[config.mk]
export PLATFORM = ihp-sg13g2
export DESIGN_NAME = intersection_scheduler
export DESIGN_NICKNAME = d
export VERILOG_FILES = /design/src/rtl/intersection_scheduler.sv
export SDC_FILE = /design/constraint.sdc
export NUM_CORES = 1
export LEC_CHECK = 0
export ABC_AREA = 1
export BUFFER_PORTS_ARGS = -buffer_cell sg13g2_buf_4
export CAP_MARGIN = 20
export CORE_AREA = 18 18 81 84
export CTS_CLUSTER_SIZE = 4
export DETAILED_ROUTE_END_ITERATION = 16
export DIE_AREA = 0 0 99 102
export GPL_TIMING_DRIVEN = 0
export SYNTH_ARGS = -nofsm -noshare
export SYNTH_HDL_FRONTEND = slang
export SYNTH_SLANG_ARGS = --single-unit
[constraint.sdc]
create_clock -name clk_1s -period 1.05 [get_ports clk_1s]
set_input_delay 0.2625 -clock clk_1s [delete_from_list [all_inputs] [get_ports clk_1s]]
set_output_delay 0.2625 -clock clk_1s [all_outputs]
set_load 0.05 [all_outputs]
[src/rtl/intersection_scheduler.sv]
// -----------------------------------------------------------------------------
// intersection_scheduler
//
// Phase scheduler for a two-road intersection. Sequences the lamps through the
// green -> yellow -> (all-red) phases of both roads. It also handles pedestrian
// walk service, emergency-vehicle preemption and emergency green hold. It owns
// the phase counter.
//
// Optional feature macro: SCHED_ALLRED_EN
//   defined   : Y1 -> AR1 -> G2 and Y2 -> AR2 -> G1 (all-red clearance)
//   undefined : Y1 -> G2 and Y2 -> G1 directly
//
// Ports
//   clk_1s                  in   1 Hz clock
//   rst_n                   in   synchronous active-low reset
//   ped_req_1 / ped_req_2   in   pedestrian buttons (pulse or level)
//   emg_req_1 / emg_req_2   in   emergency vehicle approaching, level
//   green_x/yellow_x/red_x  out  road lamps, one lit per road
//   walk_1 / walk_2         out  pedestrian walk lamps
//   ped_pending_1 / _2      out  latched, not yet served pedestrian request
//   emg_hold                out  a green is held past its end by its own
//                                road's emergency request
//
// state | meaning
// ------+---------------------------------------------
// G1    | road 1 green, road 2 red
// Y1    | road 1 yellow, road 2 red
// AR1   | both red after road 1 (SCHED_ALLRED_EN only)
// G2    | road 2 green, road 1 red
// Y2    | road 2 yellow, road 1 red
// AR2   | both red after road 2 (SCHED_ALLRED_EN only)
// -----------------------------------------------------------------------------
module intersection_scheduler #(
  parameter int GREEN1_TIME = 40,
  parameter int GREEN2_TIME = 20,
  parameter int YELLOW_TIME = 5,
  parameter int ALLRED_TIME = 2,
  parameter int MIN_GREEN   = 10,
  parameter int WALK_TIME   = 10,
  parameter int CNT_W       = 6
) (
  input  logic clk_1s,
  input  logic rst_n,
  input  logic ped_req_1,
  input  logic ped_req_2,
  input  logic emg_req_1,
  input  logic emg_req_2,
  output logic green_1,
  output logic yellow_1,
  output logic red_1,
  output logic green_2,
  output logic yellow_2,
  output logic red_2,
  output logic walk_1,
  output logic walk_2,
  output logic ped_pending_1,
  output logic ped_pending_2,
  output logic emg_hold
);

  typedef enum logic [2:0] {
    ST_G1  = 3'd0,
    ST_Y1  = 3'd1,
    ST_G2  = 3'd2,
    ST_Y2  = 3'd3
`ifdef SCHED_ALLRED_EN
    ,
    ST_AR1 = 3'd4,
    ST_AR2 = 3'd5
`endif
  } state_e;

  localparam logic [CNT_W-1:0] G1_END   = CNT_W'(GREEN1_TIME - 1);
  localparam logic [CNT_W-1:0] G2_END   = CNT_W'(GREEN2_TIME - 1);
  localparam logic [CNT_W-1:0] Y_END    = CNT_W'(YELLOW_TIME - 1);
  localparam logic [CNT_W-1:0] MING_END = CNT_W'(MIN_GREEN - 1);
  localparam logic [CNT_W-1:0] WALK_LIM = CNT_W'(WALK_TIME);
`ifdef SCHED_ALLRED_EN
  localparam logic [CNT_W-1:0] AR_END   = CNT_W'(ALLRED_TIME - 1);
`else
  localparam int unused_allred_time = ALLRED_TIME;
`endif

  state_e           state_q, state_d, nxt_state;
  logic [CNT_W-1:0] cnt_q, cnt_d;
  logic             pend1_q, pend1_d;
  logic             pend2_q, pend2_d;
  logic             served_q, served_d;
  logic             advance;

  always_comb begin
    state_d   = state_q;
    nxt_state = state_q;
    cnt_d     = cnt_q + 1'b1;
    served_d  = served_q;
    pend1_d   = pend1_q | ped_req_1;
    pend2_d   = pend2_q | ped_req_2;
    advance   = 1'b0;

    case (state_q)
      ST_G1: begin
        nxt_state = ST_Y1;
        if (cnt_q == G1_END) begin
          // Own-road emergency freezes the green at its last second.
          if (emg_req_1) cnt_d = cnt_q;
          else           advance = 1'b1;
        end else if (emg_req_2 && !emg_req_1 && (cnt_q >= MING_END)) begin
          advance = 1'b1;
        end
      end
      ST_Y1: begin
`ifdef SCHED_ALLRED_EN
        nxt_state = ST_AR1;
`else
        nxt_state = ST_G2;
`endif
        advance = (cnt_q == Y_END);
      end
`ifdef SCHED_ALLRED_EN
      ST_AR1: begin
        nxt_state = ST_G2;
        advance   = (cnt_q == AR_END);
      end
`endif
      ST_G2: begin
        nxt_state = ST_Y2;
        if (cnt_q == G2_END) begin
          if (emg_req_2) cnt_d = cnt_q;
          else           advance = 1'b1;
        end else if (emg_req_1 && !emg_req_2 && (cnt_q >= MING_END)) begin
          advance = 1'b1;
        end
      end
      ST_Y2: begin
`ifdef SCHED_ALLRED_EN
        nxt_state = ST_AR2;
`else
        nxt_state = ST_G1;
`endif
        advance = (cnt_q == Y_END);
      end
`ifdef SCHED_ALLRED_EN
      ST_AR2: begin
        nxt_state = ST_G1;
        advance   = (cnt_q == AR_END);
      end
`endif
      default: begin
        nxt_state = ST_G1;
        advance   = 1'b1;
      end
    endcase

    if (advance) begin
      state_d = nxt_state;
      cnt_d   = '0;
      // Entering a green consumes that road's pending request; a press on
      // the same edge re-arms it for the following green.
      if (nxt_state == ST_G1) begin
        served_d = pend1_q;
        pend1_d  = ped_req_1;
      end
      if (nxt_state == ST_G2) begin
        served_d = pend2_q;
        pend2_d  = ped_req_2;
      end
    end
  end

  always_ff @(posedge clk_1s) begin
    if (!rst_n) begin
      state_q  <= ST_G1;
      cnt_q    <= '0;
      pend1_q  <= 1'b0;
      pend2_q  <= 1'b0;
      served_q <= 1'b0;
    end else begin
      state_q  <= state_d;
      cnt_q    <= cnt_d;
      pend1_q  <= pend1_d;
      pend2_q  <= pend2_d;
      served_q <= served_d;
    end
  end

  // Outputs are forced to the G1 reset pattern while rst_n is low so the
  // lamps are safe even before the first reset edge.
  always_comb begin
    green_1       = 1'b0;
    yellow_1      = 1'b0;
    red_1         = 1'b0;
    green_2       = 1'b0;
    yellow_2      = 1'b0;
    red_2         = 1'b0;
    walk_1        = 1'b0;
    walk_2        = 1'b0;
    ped_pending_1 = 1'b0;
    ped_pending_2 = 1'b0;
    emg_hold      = 1'b0;
    if (!rst_n) begin
      green_1 = 1'b1;
      red_2   = 1'b1;
    end else begin
      ped_pending_1 = pend1_q;
      ped_pending_2 = pend2_q;
      case (state_q)
        ST_Y1: begin
          yellow_1 = 1'b1;
          red_2    = 1'b1;
        end
        ST_G2: begin
          red_1    = 1'b1;
          green_2  = 1'b1;
          walk_2   = served_q && (cnt_q < WALK_LIM);
          emg_hold = emg_req_2 && (cnt_q == G2_END);
        end
        ST_Y2: begin
          red_1    = 1'b1;
          yellow_2 = 1'b1;
        end
`ifdef SCHED_ALLRED_EN
        ST_AR1, ST_AR2: begin
          red_1 = 1'b1;
          red_2 = 1'b1;
        end
`endif
        ST_G1: begin
          green_1  = 1'b1;
          red_2    = 1'b1;
          walk_1   = served_q && (cnt_q < WALK_LIM);
          emg_hold = emg_req_1 && (cnt_q == G1_END);
        end
        default: begin
          green_1 = 1'b1;
          red_2   = 1'b1;
        end
      endcase
    end
  end

endmodule

-- Yosys cells after proc, flatten, opt, wreduce, memory -nomap -nowiden
Cells that the tools add are included.
- ROM bits: 0
- logic and storage cells: 77
- flip-flop bits (word level): 12
- memory bits (writable): 0
- input bits: 6
- memories kept: 0
- bits in latches: 0
- eq/ne operators: 9
- mux-type cells: 39
- shift-type cells: 0
- bitwise operators: 3
- multiply operators: 0
- div/mod/pow operators: 0
- add/sub/neg operators: 1
- $lt $le $gt $ge: 2
- reductions and logical operators: 18
- operator list (operator ; number):
    1-bit 2-to-1 mux ; 31
    6-bit 2-to-1 mux ; 4
    6-bit case mux with 2 select lines ; 1
    3-bit by 2-bit == test with 1-bit output (second input constant) ; 3
    1-bit logical AND ; 7
    6-bit by 1-bit adder with 6-bit output (second input constant) ; 1
    6-bit by 3-bit == test with 1-bit output (second input constant) ; 1
    6-bit by 5-bit == test with 1-bit output (second input constant) ; 1
    6-bit == test (second input constant) ; 1
    6-bit by 4-bit >= comparator with 1-bit output (second input constant) ; 1
    3-bit zero test ; 2
    6-bit by 4-bit less-than comparator with 1-bit output (second input constant) ; 1
    3-bit inequality test (second input constant) ; 2
    2-bit case mux with 3 select lines ; 1
    2-bit OR reduction ; 3
    2-bit AND reduction ; 2
    3-bit by 1-bit == test with 1-bit output (second input constant) ; 1
    1-bit case mux with 3 select lines ; 1
    3-bit OR reduction ; 1
    1-bit zero test ; 2
    1-bit bitwise OR ; 2
    1-bit case mux with 2 select lines ; 1
    2-bit nonzero test ; 1
    1-bit inverter ; 1

-- Depth between registers and ports, before layout
Gate-level depths: netlist of the first run.
- depth after elaboration: 7
- depth in mapped cells: 9
- mapped depth without buffers: 9

-- Worst setup path after synthesis of the first run
OpenSTA, ideal clock, no wires.
- path type: input to output
- start point: input port rst_n
- end point: output port green_2
- arrival: 1.043 ns
- required time: 0.787 ns
- stages on the path: 3
- slack: -0.255 ns
- path through: buf_8 nand2_1 nor2_1
- cells in the longest elaborated chain, start to end: 1
- RTL lines (item ; line ; text):
    start: declaration ; 43 ; input logic rst_n,
    1-bit 2-to-1 mux ; 200 ; if (!rst_n) begin
    end: declaration ; 51 ; output logic green_2,
No other way between the ends.

-- Worst setup path after layout of the first run
- start point: register cnt_q[0]
- end point: output port emg_hold
- cells in the longest elaborated chain, start to end: 4
- elaborated cells between the ends (all ways): 6
- classes of those cells: 2 x eq/ne; 2 x mux; 2 x reduce/logical
- RTL lines (item ; line ; text):
    start: declaration ; 85 ; logic [CNT_W-1:0] cnt_q, cnt_d;
    start signal: assignment ; 179 ; cnt_q <= cnt_d;
    6-bit == test / 6-bit by 5-bit == test with 1-bit output (equally long branches) ; 231, 215 ;
    1-bit logical AND (on tied branches) ; 231, 215 ;
    1-bit case mux with 2 select lines (*) ; 206 ; case (state_q)
    1-bit 2-to-1 mux (*) ; 200 ;
    end: declaration ; 58 ; output logic emg_hold
Mark *: on every way between the ends. The rest lies on a longest branch, timed or not.

==> flow_summary.json, run 1 <==
{
  "cts_tree": "done",
  "clock.fmax_mhz": 724,
  "powerDensity_mw_per_mm2": 408,
  "cp.arrival_ns": 1.12,
  "power_mw": 0.838,
  "port_buffers": 16,
  "status": "complete, but fails checks",
  "wl_metal2_um": 1640,
  "ys_seq_area_share_pct": 40.8,
  "die_w_um": 99,
  "max_cap_viol_count": 0,
  "p_leak_nw": 136,
  "die_h_um": 102,
  "rsz0062_at_grt": "yes",
  "die-area_mm2": 0.0101,
  "yosys-top-cells-area": "dfrbpq_1 41%, nand2_1 14%, nor2_1 12%",
  "synth_top_area_share_pct": 40.8,
  "antenna_found_initial": 0,
  "cp.required_ns": 0.79,
  "crit_fanout": 4,
  "synth_common_cells": "25 x nand2_1, 22 x nor2_1, 17 x inv_1",
  "period_share_pct": 132,
  "yosys_register_bits": 11,
  "postRouteAntennaNets": 0,
  "clock_sinks": 11,
  "fin_skew_ns": 0.00169,
  "fp.coreArea_mm2": 0.00401,
  "hold_viol_final": 0,
  "firstDrtPassIters": 4,
  "vias_per_cell": 5.05,
  "register_area_um2": 550,
  "dpl_cell_area_mm2": 0.00167,
  "layout_min_cycle_time_ns": 1.38,
  "endpoint_kind": "output port",
  "grt_max_degree": 9,
  "synth_top_cell_by_area": "dfrbpq_1",
  "dr_total_vias": 818,
  "insertion_delay_ns": 0.17,
  "ir_drop_mv": 6.72,
  "crit_type": "flip-flop to output port",
  "r2r-start": "cnt_q[5]",
  "wl_metal3_um": 1030,
  "yosysWarnings": 1,
  "worstHoldPathType": "input pin to flip-flop",
  "nWellTaps": 0,
  "cts-root-buf": "buf_2",
  "grt_pass1_wl_um": 4580,
  "drt_wl_total_um": 2800,
  "fin_ws_ns": -0.331,
  "wl_per_cell_um": 17.3,
  "gp_congestion": 0.451,
  "drive_above_1_share_pct": 38.3,
  "violations": "negative setup slack",
  "cts.hold.buffers_added": 0,
  "syn_avg_cell_area_um2": 12.2,
  "cts_inserted_buffers": 3,
  "fin_area_mm2": 0.00205,
  "drv_slew": 0,
  "wl_metal4_um": 131,
  "grt-ovfl-total": 0,
  "fin_cells": 162,
  "multi_input_area_um2": 753,
  "netlist_area_mm2": 0.00132,
  "place_hpwl_um": 1920,
  "synth_top_flop_cell": "dfrbpq_1",
  "slew_headroom_pct": 92.8,
  "diodes": 0,
  "yosys.cell_count.top_type": "nand2_1",
  "tightest_slew_ns": 0.181,
  "area_growth_pct": 55.4,
  "htree_num_levels": 1,
  "rows": 17,
  "ys_types": 17,
  "io_pins": 17,
  "drtIter0Drc": 65,
  "synthCells": 108,
  "drc_errors": 0,
  "min_from": "ped_req_2",
  "critPathLaunch": "cnt_q[0]",
  "dp.cells": 135,
  "start_util_pct": 32.9,
  "grtUsageTotal_pct": 4.02,
  "n_fill_cell": 239,
  "setup_viol": 14,
  "start_kind": "flip-flop",
  "postLayoutCoreUtil_pct": 51.2,
  "path_clk_slew_ns": 0.07,
  "fanout_violations": 0,
  "clock_path_buffers": 2,
  "first_global_vias": 817,
  "num-nets-final": 169
}
[cells in the final DEF (no fill, tap or decap), types with 2 or more instances in the layout]
cell,netlist,layout
buf_1,0,19
nand2_1,25,17
inv_1,17,12
nor2_2,1,12
nor2_1,22,11
tiehi,1,11
buf_4,0,10
nand2_2,0,8
buf_8,1,7
nand3_1,7,7
buf_2,0,7
dfrbpq_2,0,6
inv_2,0,5
dfrbpq_1,11,5
nor2b_1,4,4
nand4_1,3,3
a21oi_1,5,3
nand3b_1,2,2
nor3_2,0,2
a21oi_2,0,2
o21ai_1,2,2
xnor2_1,2,2
[state kept, by name, summed over array words and instances (netlist names)]
register  flops
cnt_q         6
state_q       2
pend1_q       1
pend2_q       1
served_q      1
[kinds of logic after synthesis]
logic type	Yosys count	share of synthesized area [%]
compound gates	7	4.81
flops	11	40.8
buf+inv	18	8.79
other cells	1	0.549
simple gates	68	41.8
xor+xnor	3	3.30
[through the flow]
stage	hold WS [ns]	setup TNS [ns]	setup slack [ns]
after CTS	0.247	-1.00	-0.227
final	0.252	-1.99	-0.331
after detailed placement	0.326	-1.79	-0.172
after global placement	0.323	-1.06	-0.149
after global routing	0.244	-3.50	-0.452
after floorplan	0.305	-0.239	-0.0946
[worst paths after layout]
check / to / depth (start not counted) / slack [ns]
setup / recovery: emg_hold / 6 / -0.33
hold / removal: pend2_q / 3 / 0.25
setup reg to reg: cnt_q[3] / 9 / -0.16
hold reg to reg: served_q / 2 / 0.34
[per-layer routing]
layer	share of wire (%)	GRT usage, %	vias to the layer above
Metal5	0	0	-
Metal4	4.7	0	0
Metal3	37	5.31	20
Metal2	59	11.4	360
Metal1	-	-	438
[power breakdown]
group | switching, mW | internal, mW
Sequential | 0.00619 | 0.579
Clock | 0.0907 | 0.0601
Combinational | 0.0524 | 0.0492
[layout make-up]
class / instances / area share (%)
clock inverters: 1 / 0.265
multi-input cells: 78 / 36.7
repair buffers: 40 / 24.7
plain buffers: 1 / 1.15
inverters: 17 / 5.22
tie cells: 11 / 3.89
clock buffers: 3 / 1.33
flip-flops and latches: 11 / 26.8
[critical path: stages, from the launching register on]
cell	delay (ns)
dfrbpq_2	0.22
nand2_2	0.07
nor2_2	0.07
nand4_1	0.15
nand3b_1	0.21
a21oi_2	0.12
buf_8	0.11
[what timing repair did]
action / CTS / global route
setup buffers: 11 / 15
gates resized for setup: 19 / 23
endpoints found under the setup margin: 17 / 17
pin swaps: 8 / 9
No activity file was read; power rests on OpenSTA's default activity.
==> run 2, diff against run 1 <==
clock period = 1.3 ns   (was 1.05 ns; I/O delays follow)
==> run 2 against run 1 <==
  * Largest power group unchanged
  * Critical path type unchanged
  * Clock-buffer cell count did not move
  * Die area did not move
  * Cell area fell by 11%
  * Sequential share of layout area rose by 3.0 points
  * Largest cell class unchanged
  * The run still ends with negative setup slack unresolved
==> flow_summary.json, run 2 (synthesized netlist as in run 1, its figures left out) <==
{
  "drc_errors": 0,
  "grt_max_degree": 9,
  "clock_sinks": 11,
  "layout_commonest_cell": "nand2_1",
  "place_hpwl_um": 1860,
  "dpl_cell_area_mm2": 0.00164,
  "worst_path_max_delay_cell": "dfrbpq_2",
  "hold_viol_final": 0,
  "vias_per_cell": 4.85,
  "clock_path_buffers": 2,
  "cts-root-buf": "buf_2",
  "die-area_mm2": 0.0101,
  "wl_per_cell_um": 16.3,
  "status": "complete, but fails checks",
  "clock.fmax_mhz": 728,
  "grt_pass1_wl_um": 3950,
  "largest_register_ffs": 6,
  "fin_ws_ns": -0.0742,
  "pre_cts_ws_ns": -0.0382,
  "fin_tns_setup_ns": -0.150,
  "top_register": "cnt_q",
  "violations": "negative setup slack",
  "layout_min_cycle_time_ns": 1.37,
  "gp_congestion": 0.451,
  "worstHoldPathType": "input pin to flip-flop",
  "combinationalPowerShare_pct": 10.1,
  "grtUsageTotal_pct": 3.48,
  "cp_cell_sequence": "nand2_2, buf_2, inv_2, nand3_1, nand3b_1, a21oi_2, buf_8",
  "start_kind": "flip-flop",
  "drive_above_1_share_pct": 25.8,
  "clkPwrFrac_pct": 18.7,
  "endpoint_kind": "output port",
  "fin_area_mm2": 0.00183,
  "nWellTaps": 0,
  "rows": 17,
  "first_global_vias": 720,
  "cp.required_ns": 0.98,
  "tightest_slew_ns": 0.230,
  "fin_cells": 151,
  "cts_inserted_buffers": 3,
  "max_cap_viol_count": 0,
  "reg_top3": "cnt_q (6), state_q (2)",
  "dp.cells": 135,
  "ir_drop_mv": 5.86,
  "postRouteAntennaNets": 0,
  "drv_slew": 0,
  "p_switching_mw": 0.117,
  "powerDensity_mw_per_mm2": 362,
  "slowest_delay_ns": 0.22,
  "crit_type": "flip-flop to output port",
  "swShare_pct": 17.6,
  "p_leak_nw": 145,
  "fanout_violations": 0,
  "rsz0062_at_grt": "yes",
  "drtIter0Drc": 44,
  "firstDrtPassIters": 4,
  "p_seq_share_pct": 71.2,
  "slew_headroom_pct": 90.8,
  "port_buffers": 16,
  "die_h_um": 102,
  "dr_total_vias": 733,
  "num-nets-final": 158,
  "grt-ovfl-total": 0,
  "crit_fanout": 4,
  "htree_num_levels": 1,
  "area_growth_pct": 38.6,
  "period_share_pct": 106,
  "setup_viol": 3,
  "final_cell_mix": "24 x nand2_1, 17 x nor2_1, 15 x inv_1, 14 x buf_4, 11 x tiehi",
  "diodes": 0,
  "fin_skew_ns": 0.00189,
  "path_clk_slew_ns": 0.07,
  "fp.coreArea_mm2": 0.00401,
  "start_util_pct": 32.9,
  "antenna_found_initial": 0,
  "p_int_mw": 0.546,
  "die_w_um": 99,
  "cts_tree": "done",
  "drt_wl_total_um": 2460,
  "cp.arrival_ns": 1.05,
  "insertion_delay_ns": 0.17,
  "io_pins": 17
}
run 2: changes by cell type in the layout (fill, tap and decap cells not counted), moves of 3 or more:
cell and delta:
nor2_1 +6, nand2_2 -7, nand2_1 +7, inv_1 +3
buf_8 -3, nor2_2 -6, buf_4 +4, buf_1 -9
run 2: worst paths after layout:
path	from	slack, ns	cells after the start	end
max	cnt_q[1]	-0.07	7	emg_hold
min	ped_req_2	0.32	3	pend2_q
max reg2reg	cnt_q[1]	0.12	10	cnt_q[2]
min reg2reg	served_q	0.35	2	served_q
run 2: per-stage QoR:
| step | util [%] | hold slack (ns) | power (mW) |
|---|---|---|---|
| 6_report | 45.7 | 0.318 | 0.663 |
| 5_1_grt | 45.7 | 0.313 | 0.687 |
| 4_1_cts | 43.7 | 0.313 | 0.660 |
| 3_5_place_dp | 41.0 | 0.324 | 0.538 |
| 3_3_place_gp | 40.8 | 0.323 | 0.537 |
| 2_1_floorplan | - | 0.305 | 0.516 |
run 2: per-layer routing:
layer | global-route usage (%) | vias up | wire length [um] | share of wire (%)
Metal4 | 0 | 0 | 14 | 0.57
Metal3 | 4.68 | 4 | 976 | 40
Metal1 | - | 417 | - | -
Metal5 | 0 | - | 0 | 0
Metal2 | 9.78 | 312 | 1470 | 60
run 2: power groups by stage:
stage | combinational, mW | sequential [mW] | clock [mW]
after floorplan | 0.0389 | 0.478 | 0
after global placement | 0.0581 | 0.478 | 0
after detailed placement | 0.0595 | 0.479 | 0
after CTS | 0.0626 | 0.472 | 0.126
after global routing | 0.0746 | 0.472 | 0.141
final | 0.0671 | 0.472 | 0.124
run 2: what timing repair did:
action,4_1_cts,5_1_grt
pin swaps,4,7
gates resized for setup,11,6
hold buffers,0,0
endpoints found under the setup margin,5,10
setup buffers,4,8
run 2: area by class of cell:
cell class	count	area, um^2
Sequential cell	11	546
Timing Repair Buffer	29	365
Inverter	17	98.0
Buffer	1	23.6
Clock inverter	1	5.44
Fill cell	256	2180
Tie cell	11	79.8
Multi-Input combinational cell	78	686
Clock buffer	3	27.2
run 2: critical path, delay by kind of cell, from the launching register on:
family	cells	cell delay (ns)
flip-flops	1	0.22
AO/OA/AOI/OAI	1	0.11
buffers and inverters	3	0.22
AND/OR/NAND/NOR	3	0.34
==> run 3, diff against run 2 <==
BUFFER_PORTS_ARGS = unset   (was -buffer_cell sg13g2_buf_4)
DONT_BUFFER_PORTS = 1   (was unset)
==> run 3 against run 2 <==
  * The run still ends with negative setup slack unresolved
  * Clock power hardly changed
  * Total power is 0.80% lower
  * Via count is 4.2% higher
  * Critical path type unchanged
  * Critical endpoint unchanged
  * Largest cell class unchanged
==> flow_summary.json, run 3 (synthesized netlist as in run 1, its figures left out) <==
{
  "gr-usage-metal4_pct": 0.0940,
  "die_h_um": 102,
  "dr_total_vias": 764,
  "cts.hold.buffers_added": 0,
  "timing.hold.ws_ns": 0.250,
  "postRouteAntennaNets": 0,
  "rows": 17,
  "r2r-start": "cnt_q[0]",
  "grtUsageTotal_pct": 3.88,
  "grt-ovfl-total": 0,
  "hold_viol_final": 0,
  "fin_skew_ns": 0.00317,
  "hold_depth": 2,
  "fanout_violations": 0,
  "largest_register_ffs": 6,
  "port_buffers": 0,
  "max_cap_viol_count": 0,
  "r2r_slack_ns": 0.13,
  "final_cell_mix": "18 x nand2_1, 17 x buf_1, 14 x inv_1, 12 x nor2_1",
  "insertion_delay_ns": 0.17,
  "drive_above_1_share_pct": 29.0,
  "wl_metal2_um": 1570,
  "powerDensity_mw_per_mm2": 383,
  "cp.arrival_ns": 1.10,
  "cts-root-buf": "buf_2",
  "rsz0062_at_grt": "yes",
  "antenna_found_initial": 0,
  "path_clk_slew_ns": 0.07,
  "gr-usage-metal2_pct": 11.1,
  "place_hpwl_um": 1870,
  "worstHoldPathType": "input pin to flip-flop",
  "swShare_pct": 17.6,
  "n_fill_cell": 262,
  "vias_per_cell": 5.27,
  "io_pins": 17,
  "reg_top3": "cnt_q (6), state_q (2)",
  "fp.coreArea_mm2": 0.00401,
  "area_growth_pct": 30.1,
  "drc_errors": 0,
  "layout_commonest_cell": "nand2_1",
  "status": "complete, but fails checks",
  "crit_type": "flip-flop to output port",
  "num-nets-final": 152,
  "metal3_usage_pct": 4.94,
  "start_util_pct": 32.9,
  "fin_ws_ns": -0.124,
  "violations": "negative setup slack",
  "endpoint_kind": "output port",
  "p_seq_share_pct": 71.8,
  "setup_viol": 3,
  "grt_max_degree": 9,
  "rr_endpoint": "cnt_q[2]",
  "drtIter0Drc": 31,
  "gp_congestion": 0.451,
  "drt_wl_total_um": 2680,
  "die-area_mm2": 0.0101,
  "clkPwrFrac_pct": 18.7,
  "crit_fanout": 3,
  "first_global_vias": 778,
  "layout_min_cycle_time_ns": 1.42,
  "fin_area_mm2": 0.00172,
  "pre_cts_ws_ns": -0.277,
  "worstRegToRegCells": 11,
  "htree_num_levels": 1,
  "dpl_cell_area_mm2": 0.00141,
  "min_from": "ped_req_1",
  "fin_tns_setup_ns": -0.324,
  "firstDrtPassIters": 4,
  "busiest_layer": "Metal2",
  "clock_path_buffers": 2,
  "holdPathEnd": "pend1_q",
  "die_w_um": 99,
  "wl_per_cell_um": 18.5,
  "nWellTaps": 0,
  "wl_metal3_um": 957,
  "combinationalPowerShare_pct": 9.5,
  "clock_sinks": 11,
  "slew_headroom_pct": 85.9,
  "p_leak_nw": 149,
  "drv_slew": 0,
  "p_switching_mw": 0.116,
  "start_kind": "flip-flop",
  "period_share_pct": 110,
  "power_mw": 0.658,
  "tightest_slew_ns": 0.353,
  "p_int_mw": 0.542,
  "diodes": 0,
  "cts_inserted_buffers": 3,
  "wl_metal4_um": 139,
  "cp.required_ns": 0.98,
  "clock.fmax_mhz": 702,
  "ir_drop_mv": 3.41,
  "grt_pass1_wl_um": 4350,
  "cts_tree": "done",
  "top_register": "cnt_q"
}
-- run 3: changes by cell type in the layout (fill, tap and decap cells not counted), moves of 3 or more --
cell     before  now
buf_2         5    8
nand2_1      24   18
buf_1        10   17
nor2_1       17   12
buf_4        14    0
nor2_2        6   11
nand2_2       1    7
-- run 3: power groups by stage --
stage	registers [mW]	clock network [mW]	logic (mW)
finish	0.472	0.123	0.0625
global route	0.471	0.148	0.0695
CTS	0.471	0.132	0.0526
detailed placement	0.479	0	0.0453
global placement	0.478	0	0.0443
floorplan	0.478	0	0.0389
-- run 3: critical path, stage by stage (launching register included) --
cell and delay [ns]:
dfrbpq_2 0.21, nand2_2 0.07, buf_2 0.09, inv_2 0.03, nand3_1 0.11, nand3b_1 0.18, a21oi_2 0.25
-- run 3: how the worst max path moves through the flow --
| stage | startpoint | slack (ns) | end | cells past startpoint |
|---|---|---|---|---|
| 2_1_floorplan | rst_n | 0.0009 | red_1 | 3 |
| 3_3_place_gp | rst_n | -0.05 | red_1 | 3 |
| 3_5_place_dp | rst_n | -0.28 | red_1 | 4 |
| 4_1_cts | cnt_q[0] | -0.12 | emg_hold | 5 |
| 5_1_grt | cnt_q[4] | -0.21 | emg_hold | 5 |
| 6_report | cnt_q[0] | -0.12 | emg_hold | 6 |
-- run 3: metrics by stage --
| stage | instances | utilization, % |
|---|---|---|
| global route | 145 | 42.9 |
| finish | 145 | 42.9 |
| global placement | 118 | 35.0 |
| CTS | 145 | 41.3 |
| detailed placement | 119 | 35.2 |
| floorplan | 118 | - |
-- run 3: area by class of cell --
cell class	instances	area (um^2)	area share [%]
Multi-Input combinational cell	78	740	43.1
Sequential cell	11	550	32.0
Timing Repair Buffer	23	192	11.2
Inverter	17	99.8	5.81
Tie cell	11	79.8	4.65
Clock buffer	3	27.2	1.58
Buffer	1	23.6	1.37
Clock inverter	1	5.44	0.317
-- run 3: what timing repair did --
item                                    4_1_cts  5_1_grt
pin swaps                                     9       13
endpoints found under the setup margin        7       16
setup buffers                                22       10
gates resized for setup                      17       19
-- run 3: routing by layer --
metal / vias to the layer above / share of wire (%)
Metal2: 327 / 59
Metal5: - / 0.22
Metal3: 29 / 36
Metal1: 406 / -
Metal4: 2 / 5.2
